File: src/rtl/data_mux_sync_if.sv
// Stream bundle for data_mux_sync: N input AXIS-style lanes and one output lane.
// The mux is the slave of this bundle; the driving environment is the master.
interface data_mux_sync_if #(
  parameter int DATA_WIDTH = 32,
  parameter int N_INPUTS   = 16
);
  logic [N_INPUTS-1:0][DATA_WIDTH-1:0] tdata_in;
  logic [N_INPUTS-1:0]                 tvalid_in;
  logic [N_INPUTS-1:0]                 tready_in;
  logic [DATA_WIDTH-1:0]               tdata_out;
  logic                                tvalid_out;
  logic                                tready_out;

  modport slave (
    input  tdata_in, tvalid_in, tready_out,
    output tready_in, tdata_out, tvalid_out
  );

  modport master (
    output tdata_in, tvalid_in, tready_out,
    input  tready_in, tdata_out, tvalid_out
  );
endinterface

File: src/rtl/data_mux_sync.sv
// N:1 link data mux with idle insertion after linkReset, header substitution on orbitSync,
// event-boundary select latching, a 2-entry output skid buffer and a BX/orbit-length check.
module data_mux_sync #(
  parameter int DATA_WIDTH          = 32,
  parameter int N_INPUTS            = 16,
  parameter int SEL_WIDTH           = $clog2(N_INPUTS),
  parameter int IDLE_CNT_WIDTH      = 16,
  parameter int ORBIT_LEN           = 3564,
  parameter int OUTPUT_REVERSE_BITS = 1
) (
  input  logic                      clk,
  input  logic                      aresetn,
  data_mux_sync_if.slave            bus,
  input  logic [IDLE_CNT_WIDTH-1:0] n_idle_words,
  input  logic [SEL_WIDTH-1:0]      output_select,
  input  logic [DATA_WIDTH-1:0]     idle_word,
  input  logic [DATA_WIDTH-1:0]     idle_word_BX0,
  input  logic [DATA_WIDTH-1:0]     header_mask,
  input  logic [DATA_WIDTH-1:0]     header,
  input  logic [DATA_WIDTH-1:0]     header_BX0,
  input  logic                      fc_orbitSync,
  input  logic                      fc_linkReset,
  input  logic                      clear_status,
  output logic [SEL_WIDTH-1:0]      active_select,
  output logic [11:0]               bx_count,
  output logic                      orbit_err
);
  localparam logic [11:0]               BX_LAST = 12'(ORBIT_LEN - 1);
  localparam logic [11:0]               BX_MAX  = 12'hFFF;
  localparam logic [IDLE_CNT_WIDTH-1:0] CNT_ONE = IDLE_CNT_WIDTH'(1);

  logic [DATA_WIDTH-1:0]     buf0, buf1, buf0_n, buf1_n;
  logic [1:0]                fill, fill_n;
  logic                      run;
  logic                      orbit_q, link_q;
  logic                      orbit_pend, reset_pend, orbit_pend_n, reset_pend_n;
  logic [IDLE_CNT_WIDTH-1:0] countdown, countdown_n, cnt_load;
  logic [SEL_WIDTH-1:0]      sel_n;
  logic [11:0]               bx_n;
  logic                      err_n, err_set;
  logic                      orbit_seen, orbit_seen_n;
  logic                      adv, pop, push;
  logic [DATA_WIDTH-1:0]     hdr, cand_word, wr_word;
  logic                      cand_valid;

  // run holds tready_in low for the cycle of reset release so no beat is taken in reset
  assign adv            = run && (fill != 2'd2);
  assign pop            = (fill != 2'd0) && bus.tready_out;
  assign push           = adv && cand_valid;
  assign bus.tready_in  = {N_INPUTS{adv}};
  assign bus.tvalid_out = (fill != 2'd0);
  assign bus.tdata_out  = buf0;

  always_comb begin
    cnt_load    = reset_pend ? n_idle_words : countdown;
    sel_n       = active_select;
    countdown_n = countdown;
    if (adv) begin
      if (reset_pend || (orbit_pend && countdown == '0))
        sel_n = output_select;
      countdown_n = (cnt_load != '0) ? cnt_load - CNT_ONE : cnt_load;
    end

    // the beat that consumes an event already comes from the newly latched select
    hdr        = orbit_pend ? header_BX0 : header;
    cand_word  = idle_word;
    cand_valid = 1'b1;
    if (cnt_load != '0) begin
      cand_word = orbit_pend ? idle_word_BX0 : idle_word;
    end else if (int'(sel_n) < N_INPUTS) begin
      cand_word  = (bus.tdata_in[sel_n] & ~header_mask) | (hdr & header_mask);
      cand_valid = bus.tvalid_in[sel_n];
    end

    wr_word = cand_word;
    if (OUTPUT_REVERSE_BITS != 0) begin
      for (int i = 0; i < DATA_WIDTH; i++)
        wr_word[i] = cand_word[DATA_WIDTH-1-i];
    end
  end

  always_comb begin
    buf0_n = buf0;
    buf1_n = buf1;
    fill_n = fill;
    case ({push, pop})
      2'b10: begin
        if (fill == 2'd0) buf0_n = wr_word;
        else              buf1_n = wr_word;
        fill_n = fill + 2'd1;
      end
      2'b01: begin
        buf0_n = buf1;
        fill_n = fill - 2'd1;
      end
      2'b11: begin
        if (fill == 2'd1) begin
          buf0_n = wr_word;
        end else begin
          buf0_n = buf1;
          buf1_n = wr_word;
        end
      end
      default: ;
    endcase
  end

  always_comb begin
    bx_n         = bx_count;
    err_set      = 1'b0;
    orbit_seen_n = orbit_seen;
    if (adv && orbit_pend) begin
      err_set      = orbit_seen && (bx_count != BX_LAST);
      orbit_seen_n = 1'b1;
      bx_n         = push ? 12'd1 : 12'd0;
    end else if (push && bx_count != BX_MAX) begin
      bx_n = bx_count + 12'd1;
    end
    err_n = err_set ? 1'b1 : (clear_status ? 1'b0 : orbit_err);

    // an edge arriving on the consuming cycle is a new event and must survive
    orbit_pend_n = (fc_orbitSync & ~orbit_q) ? 1'b1 : (adv ? 1'b0 : orbit_pend);
    reset_pend_n = (fc_linkReset & ~link_q)  ? 1'b1 : (adv ? 1'b0 : reset_pend);
  end

  always_ff @(posedge clk) begin
    if (!aresetn) begin
      buf0          <= '0;
      buf1          <= '0;
      fill          <= 2'd0;
      run           <= 1'b0;
      orbit_q       <= fc_orbitSync;
      link_q        <= fc_linkReset;
      orbit_pend    <= 1'b0;
      reset_pend    <= 1'b0;
      countdown     <= '0;
      active_select <= '0;
      bx_count      <= '0;
      orbit_err     <= 1'b0;
      orbit_seen    <= 1'b0;
    end else begin
      buf0          <= buf0_n;
      buf1          <= buf1_n;
      fill          <= fill_n;
      run           <= 1'b1;
      orbit_q       <= fc_orbitSync;
      link_q        <= fc_linkReset;
      orbit_pend    <= orbit_pend_n;
      reset_pend    <= reset_pend_n;
      countdown     <= countdown_n;
      active_select <= sel_n;
      bx_count      <= bx_n;
      orbit_err     <= err_n;
      orbit_seen    <= orbit_seen_n;
    end
  end
endmodule
File: src/flat_wrapper.sv
// flat-port wrapper written by rule: the top's interface ports become plain ports
module data_mux_sync_flat 
#(
  parameter int DATA_WIDTH          = 32,
  parameter int N_INPUTS            = 16,
  parameter int SEL_WIDTH           = $clog2(N_INPUTS),
  parameter int IDLE_CNT_WIDTH      = 16,
  parameter int ORBIT_LEN           = 3564,
  parameter int OUTPUT_REVERSE_BITS = 1
)
  (clk, aresetn, n_idle_words, output_select, idle_word, idle_word_BX0, header_mask, header, header_BX0, fc_orbitSync, fc_linkReset, clear_status, active_select, bx_count, orbit_err, bus_tdata_in, bus_tvalid_in, bus_tready_out, bus_tready_in, bus_tdata_out, bus_tvalid_out);
  data_mux_sync_if #(.DATA_WIDTH(DATA_WIDTH), .N_INPUTS(N_INPUTS)) bus_i ();
  input  logic clk;
  input  logic aresetn;
  input  logic [IDLE_CNT_WIDTH-1:0] n_idle_words;
  input  logic [SEL_WIDTH-1:0] output_select;
  input  logic [DATA_WIDTH-1:0] idle_word;
  input  logic [DATA_WIDTH-1:0] idle_word_BX0;
  input  logic [DATA_WIDTH-1:0] header_mask;
  input  logic [DATA_WIDTH-1:0] header;
  input  logic [DATA_WIDTH-1:0] header_BX0;
  input  logic fc_orbitSync;
  input  logic fc_linkReset;
  input  logic clear_status;
  output logic [SEL_WIDTH-1:0] active_select;
  output logic [11:0] bx_count;
  output logic orbit_err;
  input wire logic [$bits(bus_i.tdata_in)-1:0] bus_tdata_in;
  input wire logic [$bits(bus_i.tvalid_in)-1:0] bus_tvalid_in;
  input wire logic [$bits(bus_i.tready_out)-1:0] bus_tready_out;
  output wire logic [$bits(bus_i.tready_in)-1:0] bus_tready_in;
  output wire logic [$bits(bus_i.tdata_out)-1:0] bus_tdata_out;
  output wire logic [$bits(bus_i.tvalid_out)-1:0] bus_tvalid_out;
  assign bus_i.tdata_in = bus_tdata_in;
  assign bus_i.tvalid_in = bus_tvalid_in;
  assign bus_i.tready_out = bus_tready_out;
  assign bus_tready_in = bus_i.tready_in;
  assign bus_tdata_out = bus_i.tdata_out;
  assign bus_tvalid_out = bus_i.tvalid_out;
  data_mux_sync #(.DATA_WIDTH(DATA_WIDTH), .N_INPUTS(N_INPUTS), .SEL_WIDTH(SEL_WIDTH), .IDLE_CNT_WIDTH(IDLE_CNT_WIDTH), .ORBIT_LEN(ORBIT_LEN), .OUTPUT_REVERSE_BITS(OUTPUT_REVERSE_BITS)) u_core (.clk(clk), .aresetn(aresetn), .bus(bus_i), .n_idle_words(n_idle_words), .output_select(output_select), .idle_word(idle_word), .idle_word_BX0(idle_word_BX0), .header_mask(header_mask), .header(header), .header_BX0(header_BX0), .fc_orbitSync(fc_orbitSync), .fc_linkReset(fc_linkReset), .clear_status(clear_status), .active_select(active_select), .bx_count(bx_count), .orbit_err(orbit_err));
endmodule
File: config.mk
export PLATFORM = ihp-sg13g2
export DESIGN_NAME = data_mux_sync_flat
export DESIGN_NICKNAME = d
export VERILOG_FILES = /design/src/rtl/data_mux_sync_if.sv /design/src/rtl/data_mux_sync.sv /design/src/flat_wrapper.sv
export SDC_FILE = /design/constraint.sdc
export NUM_CORES = 1
export LEC_CHECK = 0
export ABC_CLOCK_PERIOD_IN_PS = 2950
export BUFFER_PORTS_ARGS = -buffer_cell sg13g2_buf_2
export CORE_AREA = 18 18 248 251
export CTS_CLUSTER_DIAMETER = 80
export DETAILED_ROUTE_END_ITERATION = 6
export DIE_AREA = 0 0 266 269
export GPL_TIMING_DRIVEN = 0
export PLACE_DENSITY = 0.74
export SYNTH_ARGS = -nofsm -noshare
export SYNTH_HDL_FRONTEND = slang
export SYNTH_SLANG_ARGS = --single-unit
export TNS_END_PERCENT = 1
File: constraint.sdc
create_clock -name clk -period 2.95 [get_ports clk]
set_clock_uncertainty 0.2 [all_clocks]
set_input_delay 0.59 -clock clk [delete_from_list [all_inputs] [get_ports clk]]
set_output_delay 0.59 -clock clk [all_outputs]
set_load 0.03 [all_outputs]
# After elaboration in Yosys (flattened, before gate mapping)
# Index checks and enable logic that the tools add are counted.
# W data, S select, Z words.
[classes]
addsub = 4
n_lt_le_gt_ge = 1
eq_ne = 10
mux = 29
n_bitwise = 8
n_reduce_logical = 21
[ops]
columns = ["op", "n"]
rows = [
  ["$mux W32", 8],
  ["$bmux W32 S4", 1],
  ["$pmux W32 S3", 1],
  ["$and A32 B32 Y32", 2],
  ["$pmux W32 S2", 1],
  ["$mux W16", 2],
  ["$not A32 Y32", 1],
  ["$or A32 B32 Y32", 1],
  ["$mux W12", 2],
  ["$ne A12 B12 Y1 const B", 2],
  ["$logic_not A16 Y1", 1],
  ["$reduce_bool A16 Y1", 1],
  ["$sub A16 B1 Y16 const B", 1],
  ["$reduce_bool A2 Y1", 7],
  ["$add A12 B1 Y12 const B", 1],
  ["$mux W1", 10],
  ["$mux W4", 2],
  ["$logic_and A1 B1 Y1", 7],
  ["$ne A2 B2 Y1 const B", 3],
  ["$lt A4 B5 Y1 const B", 1],
  ["$bmux W1 S4", 1],
  ["$eq A2 B1 Y1 const B", 2],
  ["$eq A2 B2 Y1 const B", 2],
  ["$pmux W2 S2", 1],
  ["other kinds (10)", 12],
]
[word_totals]
regBits = 105
input_bits = 714
output_inout_bits = 66
word_cells = 86

# Depth between registers and ports, before layout
# Gate-level depths: netlist of run 1.
[depth]
word_depth = 12
mapped_depth = 20
ltp_nobuf = 10

# Worst setup path before layout of run 1
# Ideal clock, no wire load.
[synth_timing]
path_kind = "input to register"
start = "input n_idle_words[4]"
end = "register u_core.buf0[13] (netlist: u_core.bus.tdata_out[13])"
setup_ps = 138
arrival_time_ps = 2228
t_required_ps = 2612
slack_ps = 384
stages = 17
n_path_buf = 8
path_cell_list = "mux2_1 > buf_1 > nor4_2 > and4_1 > buf_4 > and2_1 > buf_4 > nand3_1 > buf_2 > a221oi_1 > buf_4 > a21o_2 > buf_8 > nor3_2 > buf_8 > buf_16 > a221oi_1"
[synth_between]
elab_chain_cells = 7
word_cells_on_any_way = 14
classes_between = "eq/ne (4); mux (6); reduce/logical (4)"
[synth_rtl]
columns = ["item", "line", "rtl"]
rows = [
  ["start: declaration", "flat_wrapper.sv:15", "input logic [IDLE_CNT_WIDTH-1:0] n_idle_words;"],
  ["$mux W16 (*)", "data_mux_sync.sv:55", "cnt_load = reset_pend ? n_idle_words : countdown;"],
  ["$reduce_bool A16 Y1 (*)", "data_mux_sync.sv:68", "if (cnt_load != '0) begin"],
  ["$mux W1", "data_mux_sync.sv:68", ""],
  ["$logic_and A1 B1 Y1", "data_mux_sync.sv:49", "assign push = adv && cand_valid;"],
  ["$eq A2 B2 Y1 / $eq A2 B1 Y1 (equally long branches)", "data_mux_sync.sv:86", "case ({push, pop})"],
  ["$ne A2 B1 Y1 (no source line) / $reduce_bool A3 Y1 (equally long branches)", "n/a", ""],
  ["$reduce_and A2 Y1 (no source line)", "n/a", ""],
  ["end signal: assignment", "data_mux_sync.sv:142", "buf0 <= buf0_n;"],
  ["end: declaration", "data_mux_sync.sv:32", "logic [DATA_WIDTH-1:0] buf0, buf1, buf0_n, buf1_n;"],
]
# Mark *: on every way between the ends. The rest lies on a longest branch, timed or not. The select of a mux whose other input is x is not followed.
# A chain may end at the register's enable or synchronous reset.

# Final worst setup path of run 1
[layout_timing]
start = "register u_core.fill[1]"
end = "register u_core.buf0[6] (netlist: u_core.bus.tdata_out[6])"
[layout_between]
elab_chain_cells = 10
word_cells_on_any_way = 25
classes_between = "eq/ne (6); mux (10); bitwise (2); reduce/logical (7)"
[layout_rtl]
columns = ["item", "line", "rtl"]
rows = [
  ["start: declaration", "data_mux_sync.sv:33", "logic [1:0] fill, fill_n;"],
  ["start signal: assignment", "data_mux_sync.sv:144", "fill <= fill_n;"],
  ["$ne A2 B2 Y1", "data_mux_sync.sv:47", "assign adv = run && (fill != 2'd2);"],
  ["$logic_and A1 B1 Y1", "data_mux_sync.sv:47", ""],
  ["$mux W4", "data_mux_sync.sv:58", "if (adv) begin"],
  ["$bmux W32 S4 / $bmux W1 S4 (equally long branches)", "data_mux_sync.sv:71, data_mux_sync.sv:72", ""],
  ["$mux W32 (implied by the code) / $mux W1 (equally long branches)", "data_mux_sync.sv:71, data_mux_sync.sv:72", ""],
  ["$and A32 B32 Y32 / $mux W1 (equally long branches)", "data_mux_sync.sv:71, data_mux_sync.sv:68", ""],
  ["$or A32 B32 Y32 / $logic_and A1 B1 Y1 (equally long branches)", "data_mux_sync.sv:71, data_mux_sync.sv:49", ""],
  ["$mux W32, or another cell as far along", "data_mux_sync.sv:68", ""],
  ["$mux W32, or another cell as far along", "data_mux_sync.sv:97", "if (fill == 2'd1) begin"],
  ["$pmux W32 S3 / $reduce_and A2 Y1 (equally long branches)", "n/a", ""],
]
# Parallel ways exist; a longest one is shown, timed or not. The select of a mux whose other input is x is not followed.

==> results of run 1 <==
## cell type report
cell class | count | area (sq um) | share of cell area, %
Buffer | 176 | 2110 | 6.70
Clock buffer | 17 | 749 | 2.38
Clock inverter | 7 | 38.1 | 0.121
Inverter | 37 | 209 | 0.662
Multi-Input combinational cell | 1113 | 13700 | 43.5
Sequential cell | 105 | 5150 | 16.3
Tie cell | 105 | 762 | 2.42
Timing Repair Buffer | 924 | 8790 | 27.9
## path summary, 6_finish.rpt
kind	startpoint	to	slack (ns)
worst max-delay path	u_core.fill[1]	u_core.bus.tdata_out[6]	0.06
worst min-delay path	u_core.buf1[24]	u_core.bus.tdata_out[24]	0.09
worst max register to register	u_core.fill[1]	u_core.bus.tdata_out[6]	0.06
worst min register to register	u_core.buf1[24]	u_core.bus.tdata_out[24]	0.09
## placed cells by master (no fill, tap or decap), types with 3 or more instances in the layout
| cell type | Yosys | routed |
|---|---|---|
| buf_2 | 51 | 860 |
| mux2_1 | 202 | 199 |
| a21oi_1 | 151 | 145 |
| o21ai_1 | 141 | 141 |
| buf_1 | 83 | 137 |
| tiehi | 1 | 105 |
| dfrbpq_1 | 105 | 104 |
| nand2_1 | 84 | 83 |
| a22oi_1 | 81 | 81 |
| nand3_1 | 76 | 76 |
| nor2_1 | 62 | 62 |
| buf_4 | 26 | 55 |
| nand2b_1 | 42 | 42 |
| nor2b_1 | 42 | 42 |
| inv_1 | 35 | 42 |
| mux4_1 | 42 | 42 |
| buf_8 | 14 | 41 |
| a221oi_1 | 38 | 38 |
| and3_1 | 36 | 35 |
| buf_16 | 4 | 24 |
| nor3_1 | 25 | 22 |
| and2_1 | 13 | 13 |
| nor4_1 | 12 | 12 |
| a21o_1 | 11 | 11 |
| xor2_1 | 10 | 10 |
| or2_1 | 9 | 9 |
| nor3_2 | 5 | 8 |
| a21oi_2 | 2 | 8 |
| and4_1 | 7 | 7 |
| nand4_1 | 5 | 5 |
| xnor2_1 | 4 | 4 |
| mux2_2 | 0 | 3 |
| nand3b_1 | 3 | 3 |
## synth_stat cells
cell / n / area share [%]
nor2_1: 62 / 2.1
and2_1: 13 / 0.56
and3_1: 36 / 2.2
mux4_1: 42 / 7.6
or2_1: 9 / 0.39
xor2_1: 10 / 0.69
buf_16: 4 / 0.87
a21o_1: 11 / 0.67
a22oi_1: 81 / 4.2
a21o_2: 1 / 0.069
inv_2: 1 / 0.035
nand3_1: 76 / 3.3
nor2b_1: 42 / 1.8
inv_4: 1 / 0.052
nand3b_1: 3 / 0.18
nor2b_2: 1 / 0.061
a21oi_1: 151 / 6.5
or3_1: 1 / 0.061
buf_1: 83 / 2.9
nand2b_2: 1 / 0.069
a21oi_2: 2 / 0.14
o21ai_1: 141 / 6.1
mux2_1: 202 / 17
nor4_1: 12 / 0.62
a221oi_1: 38 / 2.6
and3_2: 1 / 0.061
xnor2_1: 4 / 0.28
buf_4: 26 / 1.8
nor3_2: 5 / 0.39
buf_2: 51 / 2.2
tiehi: 1 / 0.035
nor4_2: 1 / 0.10
nand2_2: 1 / 0.052
and4_1: 7 / 0.48
nor3_1: 25 / 1.1
or4_1: 2 / 0.14
nand4_1: 5 / 0.26
nand2b_1: 42 / 1.8
inv_1: 35 / 0.91
dfrbpq_1: 105 / 25
nor2_2: 1 / 0.052
nand2_1: 84 / 2.9
buf_8: 14 / 1.6
## report_power, final
group / internal (mW) / switching, mW
Sequential: 2.20 / 0.0904
Clock: 0.819 / 0.436
Combinational: 2.57 / 2.66
Total: 5.60 / 3.18
## repair_timing
item / 4_1_cts / 5_1_grt
pin swaps: 25 / 34
resized for setup: 100 / 70
setup endpoints to repair: 79 / 72
setup buffers: 15 / 12
gates cloned: 0 / 0
## layer usage
metal	up-vias	GRT usage (%)	share of wire [%]
Metal5	-	0.263	0.54
Metal2	7854	43.9	46
Metal3	1103	32.0	45
Metal1	7381	-	-
Metal4	37	1.42	8.2
## stage by stage
step                instance area, sq um  cells  utilization, %
finish                             31500   2484            59.6
global route                       31500   2484            59.6
CTS                                31000   2473            58.6
detailed placement                 29600   2435            56.0
global placement                   28800   2314            54.4
floorplan                          21700   1538               -
## worst min-delay path, stage by stage (launching register included)
cell and delay, ns:
dfrbpq_1 0.18, inv_1 0.03, a221oi_1 0.06
## logic make-up (layout without fill, tap and decap cells)
| kind of cell | Yosys count | in the layout | share of synthesized area, % |
|---|---|---|---|
| multiplexers | 244 | 244 | 25.1 |
| XOR/XNOR | 14 | 14 | 0.969 |
| AO/OA/AOI/OAI | 425 | 425 | 20.3 |
| AND/OR/NAND/NOR | 430 | 430 | 18.7 |
| flip-flops | 105 | 105 | 24.5 |
| buffers and inverters | 215 | 1161 | 10.3 |
| other | 1 | 105 | 0.0346 |
## flip-flops by register name, summed over array words and instances, names as in the netlist
| register | cells |
|---|---|
| u_core.orbit_err | 1 |
| u_core.active_select | 4 |
| u_core.bx_count | 12 |
| u_core.fill | 2 |
| u_core.orbit_seen | 1 |
| u_core.reset_pend | 1 |
| u_core.buf1 | 32 |
| u_core.orbit_pend | 1 |
| u_core.countdown | 16 |
| u_core.orbit_q | 1 |
| u_core.run | 1 |
| u_core.bus.tdata_out | 32 |
| u_core.link_q | 1 |
==> metrics, run 1 <==
Final #Nets=3193; unrepaired setup endpoints after global routing=true; DRC=0; Fillers=2938; outcome=finished with violations; Die W=266 um; Worst Hold Class=flop to flop; H-tree depth=4; final setup fails=0; Routed WL=110000 um; drt via density=6.59; gr usage total=19.1%; Worst Setup Path Type=flop to flop; cts hold-fix bufs=0; Cell variety after synth=43; cell area after synthesis=21000 sq um; CP bufs+invs=11; largest net degree at the start of global routing=17; CP Cell Sequence=buf_8 > buf_8 > nor2b_2 > buf_8 > nand2b_1 > buf_8 > inv_4 > buf_4 > buf_8 > mux2_1 > and4_1 > buf_8 > buf_16 > buf_2 > buf_8 > mux2_1 > a22oi_1 > nand3_1 > o21ai_1 > a221oi_1; Worst-Skew Late Latency=0.30 ns; Worst path depth=20; Max-Cap Viols=0; total power=8.78 mW; clock root buffer=buf_8; number of synthesized register bits=105; sequential area share after synthesis=24.5%; Max-slew headroom=84.9%; CP dominant cell by count=buf_8; dpl ws=-0.980 ns; antenna cells=0; Crit Path Max Fanout=8; maximum VDD drop=0.0111 V; Post-Syn Instances=1434; Slowest cell on crit path=a22oi_1; Antenna Nets Post-Route=0; routed vias=16400; # rows=61; Boundary Pins=780; Tmin final=2.89 ns; CTS tree=done; Final Hold Vio Count=0; failing checks=max-fanout violations; clock sinks=105; P_leak=1570 nW; Worst setup SP type=flop; max-slew violations=0; DR WL/cell=44.3 um; DRT Pass-1 Iters=5; Tapcells=0; Metal3 WL=50000 um; hold slack=0.0943 ns; Metal4 routed WL=9000 um; period utilization=98.0%; max-fanout violation count=1; Critical Path AT=2.86 ns; CTS buffer count=17; Crit path max-delay family=buffers and inverters; CTS max path bufs=2; Pwr Density=279 nW/um^2; PnR worst setup slack=0.0587 ns; DRT iter0 DRCs=1494; R2R depth=20; DRT Metal2 WL=50500 um; Final TNS setup=0 ns; fmax=0.346 GHz; Synth Warn #=1; DP Wirelength=97100 um; measured slew at the worst slew-check pin=0.378 ns; Starting Density=39.6%; Crit path largest cell delay=0.25 ns; hold path cells=2; area grow syn2layout=50.3%; initial antenna violation count=0; vias in the first global route=15800; Final GP Congestion=0.775; IO Port Bufs=776; crit end category=flop; mean post-synth cell area=14.6 sq um; Reg clk slew, reported paths=0.03 ns; Die ar.=71600 sq um; core area=52900 sq um; DIE HEIGHT=269 um; Critical Path RT=2.92 ns; gr ovfl total=0; layout cell share with drive strength beyond 1=40.7%; first-pass GRT wire length=145000 um
Note: power is estimated with default switching activity, not from simulation.
==> inputs of run 2 (changes only) <==
--- a/config.mk
+++ b/config.mk
@@ -5,14 +5,16 @@
 export SDC_FILE = /design/constraint.sdc
 export NUM_CORES = 1
 export LEC_CHECK = 0
-export ABC_CLOCK_PERIOD_IN_PS = 2950
+export ABC_CLOCK_PERIOD_IN_PS = 3510
 export BUFFER_PORTS_ARGS = -buffer_cell sg13g2_buf_2
-export CORE_AREA = 18 18 248 251
+export CORE_AREA = 18 18 250 253
+export CTS_BUF_LIST = sg13g2_buf_8
 export CTS_CLUSTER_DIAMETER = 80
 export DETAILED_ROUTE_END_ITERATION = 6
-export DIE_AREA = 0 0 266 269
+export DIE_AREA = 0 0 268 271
 export GPL_TIMING_DRIVEN = 0
-export PLACE_DENSITY = 0.74
+export PLACE_DENSITY = 0.73
+export SKIP_CTS_REPAIR_TIMING = 1
 export SYNTH_ARGS = -nofsm -noshare
 export SYNTH_HDL_FRONTEND = slang
 export SYNTH_SLANG_ARGS = --single-unit
==> constraint.sdc (replaced) <==
create_clock -name clk -period 3.51 [get_ports clk]
set_clock_uncertainty 0.2 [all_clocks]
set_input_delay 0.702 -clock clk [delete_from_list [all_inputs] [get_ports clk]]
set_output_delay 0.702 -clock clk [all_outputs]
set_load 0.03 [all_outputs]
==> run 2 against run 1 <==
  * The flow still finishes with violations (max-fanout violations)
  * Sequential share of layout area is 0.64 points higher
  * Power is 24% lower
  * Hold slack better by 0.0020 ns
  * Flip-flop and latch count stayed put
  * Utilization is 2.7 points lower
  * Via count is 1.5% lower
  * Final cell count is 0.64% lower
  * Setup slack better by 0.11 ns
==> metrics, run 2 (synthesis results as in run 1) <==
DRT Metal2 WL=51800 um (was 50500 um); H-tree depth=4 (unchanged); Worst-Skew Late Latency=0.24 ns (was 0.30 ns); most frequent cells in the layout=buf_2 (851), mux2_1 (202), buf_1 (175) (was buf_2 (860), mux2_1 (199), a21oi_1 (145)); hold slack=0.0963 ns (was 0.0943 ns); largest net degree at the start of global routing=17 (unchanged); core area=53300 sq um (was 52900 sq um); Max-slew headroom=84.5% (was 84.9%); initial antenna violation count=0 (unchanged); CP dominant cell by count=buf_4 (was buf_8); max-fanout violation count=1 (unchanged); DIE HEIGHT=271 um (was 269 um); DR WL/cell=45.0 um (was 44.3 um); Tapcells=0 (unchanged); Pwr Density=219 nW/um^2 (was 279 nW/um^2); # rows=61 (unchanged); Tmin final=3.34 ns (was 2.89 ns); maximum VDD drop=0.00855 V (was 0.0111 V); Metal3 WL=49700 um (was 50000 um); Crit Path Max Fanout=8 (unchanged); Die ar.=72600 sq um (was 71600 sq um); total power=6.65 mW (was 8.78 mW); final setup fails=0 (unchanged); DP Wirelength=99400 um (was 97100 um); CTS tree=done (unchanged); DRC=0 (unchanged); Worst setup SP type=flop (unchanged); measured slew at the worst slew-check pin=0.389 ns (was 0.378 ns); commonest non-fill, non-tap cell in the layout=buf_2 (unchanged); crit end category=flop (unchanged); Placed Area=29600 sq um (unchanged); DRT Pass-1 Iters=5 (unchanged); Crit path largest cell delay=0.26 ns (was 0.25 ns); Metal4 routed WL=8630 um (was 9000 um); area grow syn2layout=44.6% (was 50.3%); failing checks=max-fanout violations (unchanged); DRT iter0 DRCs=1609 (was 1494); gr ovfl total=0 (unchanged); clock root buffer=buf_8 (unchanged); dpl ws=-0.503 ns (was -0.980 ns); P_leak=1630 nW (was 1570 nW); Boundary Pins=780 (unchanged); Die W=268 um (was 266 um); Reg-to-Reg Start=u_core.fill[1] (unchanged); Final #Nets=3177 (was 3193); CTS max path bufs=2 (unchanged); Reg clk slew, reported paths=0.04 ns (was 0.03 ns); Worst Hold Class=flop to flop (unchanged); gr usage total=19.1% (about the same); fmax=0.299 GHz (was 0.346 GHz); max-slew violations=0 (unchanged); final core occ=56.9% (was 59.6%); Final GP Congestion=0.832 (was 0.775); Worst Setup Path Type=flop to flop (unchanged); clock sinks=105 (unchanged); unrepaired setup endpoints after global routing=true (unchanged); PnR worst setup slack=0.171 ns (was 0.0587 ns); layout cell share with drive strength beyond 1=38.3% (was 40.7%); Antenna Nets Post-Route=0 (unchanged); outcome=finished with violations (unchanged); origin of the worst setup path=u_core.fill[1] (unchanged); final instance area=30300 sq um (was 31500 sq um); Final Hold Vio Count=0 (unchanged); Slowest cell on crit path=mux2_1 (was a22oi_1); CP Cell Sequence=buf_8 > buf_2 > nor2b_2 > buf_8 > nand2b_1 > buf_8 > inv_4 > buf_4 > buf_1 > mux2_1 > and4_1 > buf_4 > buf_4 > buf_4 > buf_2 > buf_2 > mux2_1 > nand2_1 > nand3_1 > o21ai_1 > a221oi_1 (was buf_8 > buf_8 > nor2b_2 > buf_8 > nand2b_1 > buf_8 > inv_4 > buf_4 > buf_8 > mux2_1 > and4_1 > buf_8 > buf_16 > buf_2 > buf_8 > mux2_1 > a22oi_1 > nand3_1 > o21ai_1 > a221oi_1); antenna cells=0 (unchanged); vias in the first global route=15800 (about the same); drt via density=6.53 (was 6.59); CTS buffer count=17 (unchanged); Critical Path AT=3.23 ns (was 2.86 ns); period utilization=95.1% (was 98.0%); IO Port Bufs=776 (unchanged); Routed WL=111000 um (was 110000 um); Starting Density=39.3% (was 39.6%); Max-Cap Viols=0 (unchanged); Critical Path RT=3.40 ns (was 2.92 ns); first-pass GRT wire length=147000 um (was 145000 um); Hold Startpoint=u_core.buf1[1] (was u_core.buf1[24]); routed vias=16100 (was 16400)
==> run 2: critical path: cells and delay by family (launching register included) <==
family          cells  cell delay (ns)
buf+inv            12             1.39
compound gates      2             0.40
flops               1             0.19
simple gates        5             0.56
mux                 2             0.42
==> run 2: layer usage <==
metal | part of all wire, % | global-route usage, % | vias up
Metal1 | - | - | 7339
Metal5 | 0.80 | 0.141 | -
Metal2 | 47 | 44.7 | 7644
Metal3 | 45 | 31.5 | 1077
Metal4 | 7.8 | 1.82 | 62
==> run 2: layout make-up <==
class                           count  area, sq um
Fill cell                        3111        23000
Inverter                           37          209
Timing Repair Buffer              906         8140
Clock buffer                       17          401
Sequential cell                   105         5140
Multi-Input combinational cell   1113        13700
Tie cell                          105          762
Buffer                            178         1960
Clock inverter                      7         38.1
==> run 2: power breakdown <==
| group | total [mW] | internal (mW) | switching, mW |
|---|---|---|---|
| sequential | 1.92 | 1.85 | 0.0734 |
| clock | 0.685 | 0.360 | 0.323 |
| combinational | 4.04 | 1.89 | 2.15 |
| total | 6.65 | 4.10 | 2.55 |
==> run 2: final timing paths <==
| kind | slack, ns | endpoint | depth (start not counted) |
|---|---|---|---|
| max reg2reg | 0.17 | u_core.bus.tdata_out[29] | 21 |
| max | 0.17 | u_core.bus.tdata_out[29] | 21 |
| min reg2reg | 0.1 | u_core.bus.tdata_out[1] | 2 |
| min | 0.1 | u_core.bus.tdata_out[1] | 2 |
==> run 2: through the flow <==
| step | setup TNS (ns) | instances |
|---|---|---|
| floorplan | 0 | 1538 |
| global placement | 0 | 2314 |
| detailed placement | -12.04 | 2435 |
| CTS | -13.18 | 2459 |
| global route | -0.0199 | 2468 |
| finish | 0 | 2468 |
==> inputs of run 3 (changes only) <==
--- a/config.mk
+++ b/config.mk
@@ -13,7 +13,7 @@
 export DETAILED_ROUTE_END_ITERATION = 6
 export DIE_AREA = 0 0 268 271
 export GPL_TIMING_DRIVEN = 0
-export PLACE_DENSITY = 0.73
+export PLACE_DENSITY = 0.77
 export SKIP_CTS_REPAIR_TIMING = 1
 export SYNTH_ARGS = -nofsm -noshare
 export SYNTH_HDL_FRONTEND = slang
==> run 3 against run 2 <==
  * The run still ends with max-fanout violations unresolved
  * Maximum frequency shrank 3.0%
  * Routed wire length is essentially flat
  * Critical path depth grew 1
  * Clock-buffer cell count is the same
  * Via count grew 1.9%
  * Final area shrank 0.16%
  * Sequential share of layout area is essentially flat
  * Final cell count is essentially flat
  * Utilization shrank 0.089 points
  * Highest routed layer unchanged
==> metrics, run 3 (synthesis results as in run 1) <==
Worst Hold Class=flop to flop (unchanged); Pint=4.09 mW (was 4.10 mW); DRT Pass-1 Iters=5 (unchanged); total power=6.68 mW (was 6.65 mW); Worst-Skew Late Latency=0.24 ns (about the same); Reg clk slew, reported paths=0.03 ns (was 0.04 ns); DR WL/cell=45.0 um (about the same); Final Hold Vio Count=0 (unchanged); drt via density=6.66 (was 6.53); Reg-to-Reg Start=u_core.fill[1] (unchanged); Psw=2.59 mW (was 2.55 mW); Cell Count, Final, Fillers Out=2467 (was 2468); final instance area=30300 sq um (about the same); final setup fails=0 (unchanged); Crit Path Max Fanout=8 (unchanged); placed cells=2435 (unchanged); Placed Area=29600 sq um (unchanged); maximum VDD drop=0.00583 V (was 0.00855 V); hold path cells=2 (unchanged); clock sinks=105 (unchanged); P_leak=1640 nW (was 1630 nW); dpl ws=-0.526 ns (was -0.503 ns); Antenna Nets Post-Route=0 (unchanged); Worst Setup Path Type=flop to flop (unchanged); Metal3 WL=50100 um (was 49700 um); Metal4 routed WL=9270 um (was 8630 um); Critical Path RT=3.41 ns (was 3.40 ns); Crit path largest cell delay=0.27 ns (was 0.26 ns); sw frac=38.7% (was 38.3%); DRT iter0 DRCs=1499 (was 1609); H-tree depth=4 (unchanged); Slowest cell on crit path=o21ai_1 (was mux2_1); final core occ=56.8% (was 56.9%); reg2reg end=u_core.bus.tdata_out[19] (was u_core.bus.tdata_out[29]); Reg2Reg Setup Slack=0.07 ns (was 0.17 ns); hold slack=0.0995 ns (was 0.0963 ns); Die W=268 um (unchanged); max-fanout violation count=1 (unchanged); Die ar.=72600 sq um (unchanged); antenna cells=0 (unchanged); Pwr Density=220 nW/um^2 (was 219 nW/um^2); PnR worst setup slack=0.0657 ns (was 0.171 ns); R2R depth=22 (was 21); period utilization=98.1% (was 95.1%); CTS buffer count=17 (unchanged); clock root buffer=buf_8 (unchanged); vias in the first global route=15800 (about the same); fmax=0.290 GHz (was 0.299 GHz); DP Wirelength=99100 um (was 99400 um); routed vias=16400 (was 16100); Critical Path AT=3.34 ns (was 3.23 ns); Final TNS setup=0 ns (unchanged); core area=53300 sq um (unchanged); Boundary Pins=780 (unchanged); Tmin final=3.44 ns (was 3.34 ns); first-pass GRT wire length=147000 um (about the same); Routed WL=111000 um (about the same); largest net degree at the start of global routing=17 (unchanged); CTS max path bufs=2 (unchanged); crit end category=flop (unchanged); Final #Nets=3176 (was 3177); Max-slew headroom=82.4% (was 84.5%); layout cell share with drive strength beyond 1=38.1% (was 38.3%); CP Cell Sequence=buf_8 > buf_1 > nor2b_2 > buf_8 > nand2b_1 > buf_8 > inv_4 > buf_4 > buf_1 > and3_2 > nor3_2 > buf_8 > buf_2 > nor3_1 > buf_2 > buf_2 > buf_2 > buf_1 > a21oi_1 > nand3_1 > o21ai_1 > a221oi_1 (was buf_8 > buf_2 > nor2b_2 > buf_8 > nand2b_1 > buf_8 > inv_4 > buf_4 > buf_1 > mux2_1 > and4_1 > buf_4 > buf_4 > buf_4 > buf_2 > buf_2 > mux2_1 > nand2_1 > nand3_1 > o21ai_1 > a221oi_1); measured slew at the worst slew-check pin=0.440 ns (was 0.389 ns); initial antenna violation count=0 (unchanged); outcome=finished with violations (unchanged); Final GP Congestion=0.774 (was 0.832); Tapcells=0 (unchanged); gr ovfl total=0 (unchanged); Starting Density=39.3% (unchanged); Worst setup SP type=flop (unchanged); area grow syn2layout=44.4% (was 44.6%); max-slew violations=0 (unchanged); Hold Startpoint=u_core.buf1[14] (was u_core.buf1[1]); gr usage total=19.1% (about the same); most frequent cells in the layout=buf_2 (852), mux2_1 (202), buf_1 (178) (was buf_2 (851), mux2_1 (202), buf_1 (175)); CTS tree=done (unchanged); # rows=61 (unchanged); IO Port Bufs=776 (unchanged); Combinational Power Share=61.0% (was 60.8%); Clock Power Share=10.2% (was 10.3%); Max-Cap Viols=0 (unchanged); failing checks=max-fanout violations (unchanged); DIE HEIGHT=271 um (unchanged); commonest non-fill, non-tap cell in the layout=buf_2 (unchanged); DRT Metal2 WL=50300 um (was 51800 um); DRC=0 (unchanged); power share of the sequential group=28.8% (was 28.9%); Hold Crit Endpoint=u_core.bus.tdata_out[14] (was u_core.bus.tdata_out[1])
## run 3: changes by cell type in the layout (fill, tap and decap cells not counted), sizes merged
cell  change
buf       -1
## run 3: worst max path at each step
stage / startpoint / end / slack (ns) / cells past startpoint
finish: u_core.fill[1] / u_core.bus.tdata_out[19] / 0.07 / 22
global route: u_core.fill[1] / u_core.bus.tdata_out[21] / -0.03 / 21
CTS: u_core.fill[1] / u_core.bus.tdata_out[11] / -0.54 / 21
detailed placement: u_core.fill[1] / u_core.bus.tdata_out[11] / -0.53 / 21
global placement: n_idle_words[4] / u_core.bus.tdata_out[5] / 0.07 / 15
floorplan: n_idle_words[4] / u_core.bus.tdata_out[13] / 0.83 / 17
## run 3: power groups by stage
stage	logic, mW	clock network (mW)	registers [mW]
after floorplan	2.33	0	2.00
after detailed placement	3.92	0	1.94
after CTS	3.93	0.677	1.92
after global routing	4.26	0.721	1.93
after global placement	3.63	0	1.93
final	4.07	0.678	1.93
## run 3: area by class of cell
type                    count  area, sq um
fillers                  3050        23100
multi-input cells        1113        13700
repair buffers            905         8100
flip-flops and latches    105         5140
plain buffers             178         1960
tie cells                 105          762
clock buffers              17          401
inverters                  37          209
clock inverters             7         38.1
## run 3: critical path: cells and delay by family (launching register included)
family                 cells  cell delay [ns]
flip-flops                 1             0.19
AND/OR/NAND/NOR            6             0.89
buffers and inverters     13             1.52
AO/OA/AOI/OAI              3             0.52
## run 3: routing by layer
metal | vias to the layer above | track usage, % | part of all wire, %
Metal1 | 7332 | - | -
Metal5 | - | 0.451 | 1.2
Metal3 | 1191 | 31.7 | 45
Metal4 | 98 | 1.94 | 8.3
Metal2 | 7812 | 43.9 | 45
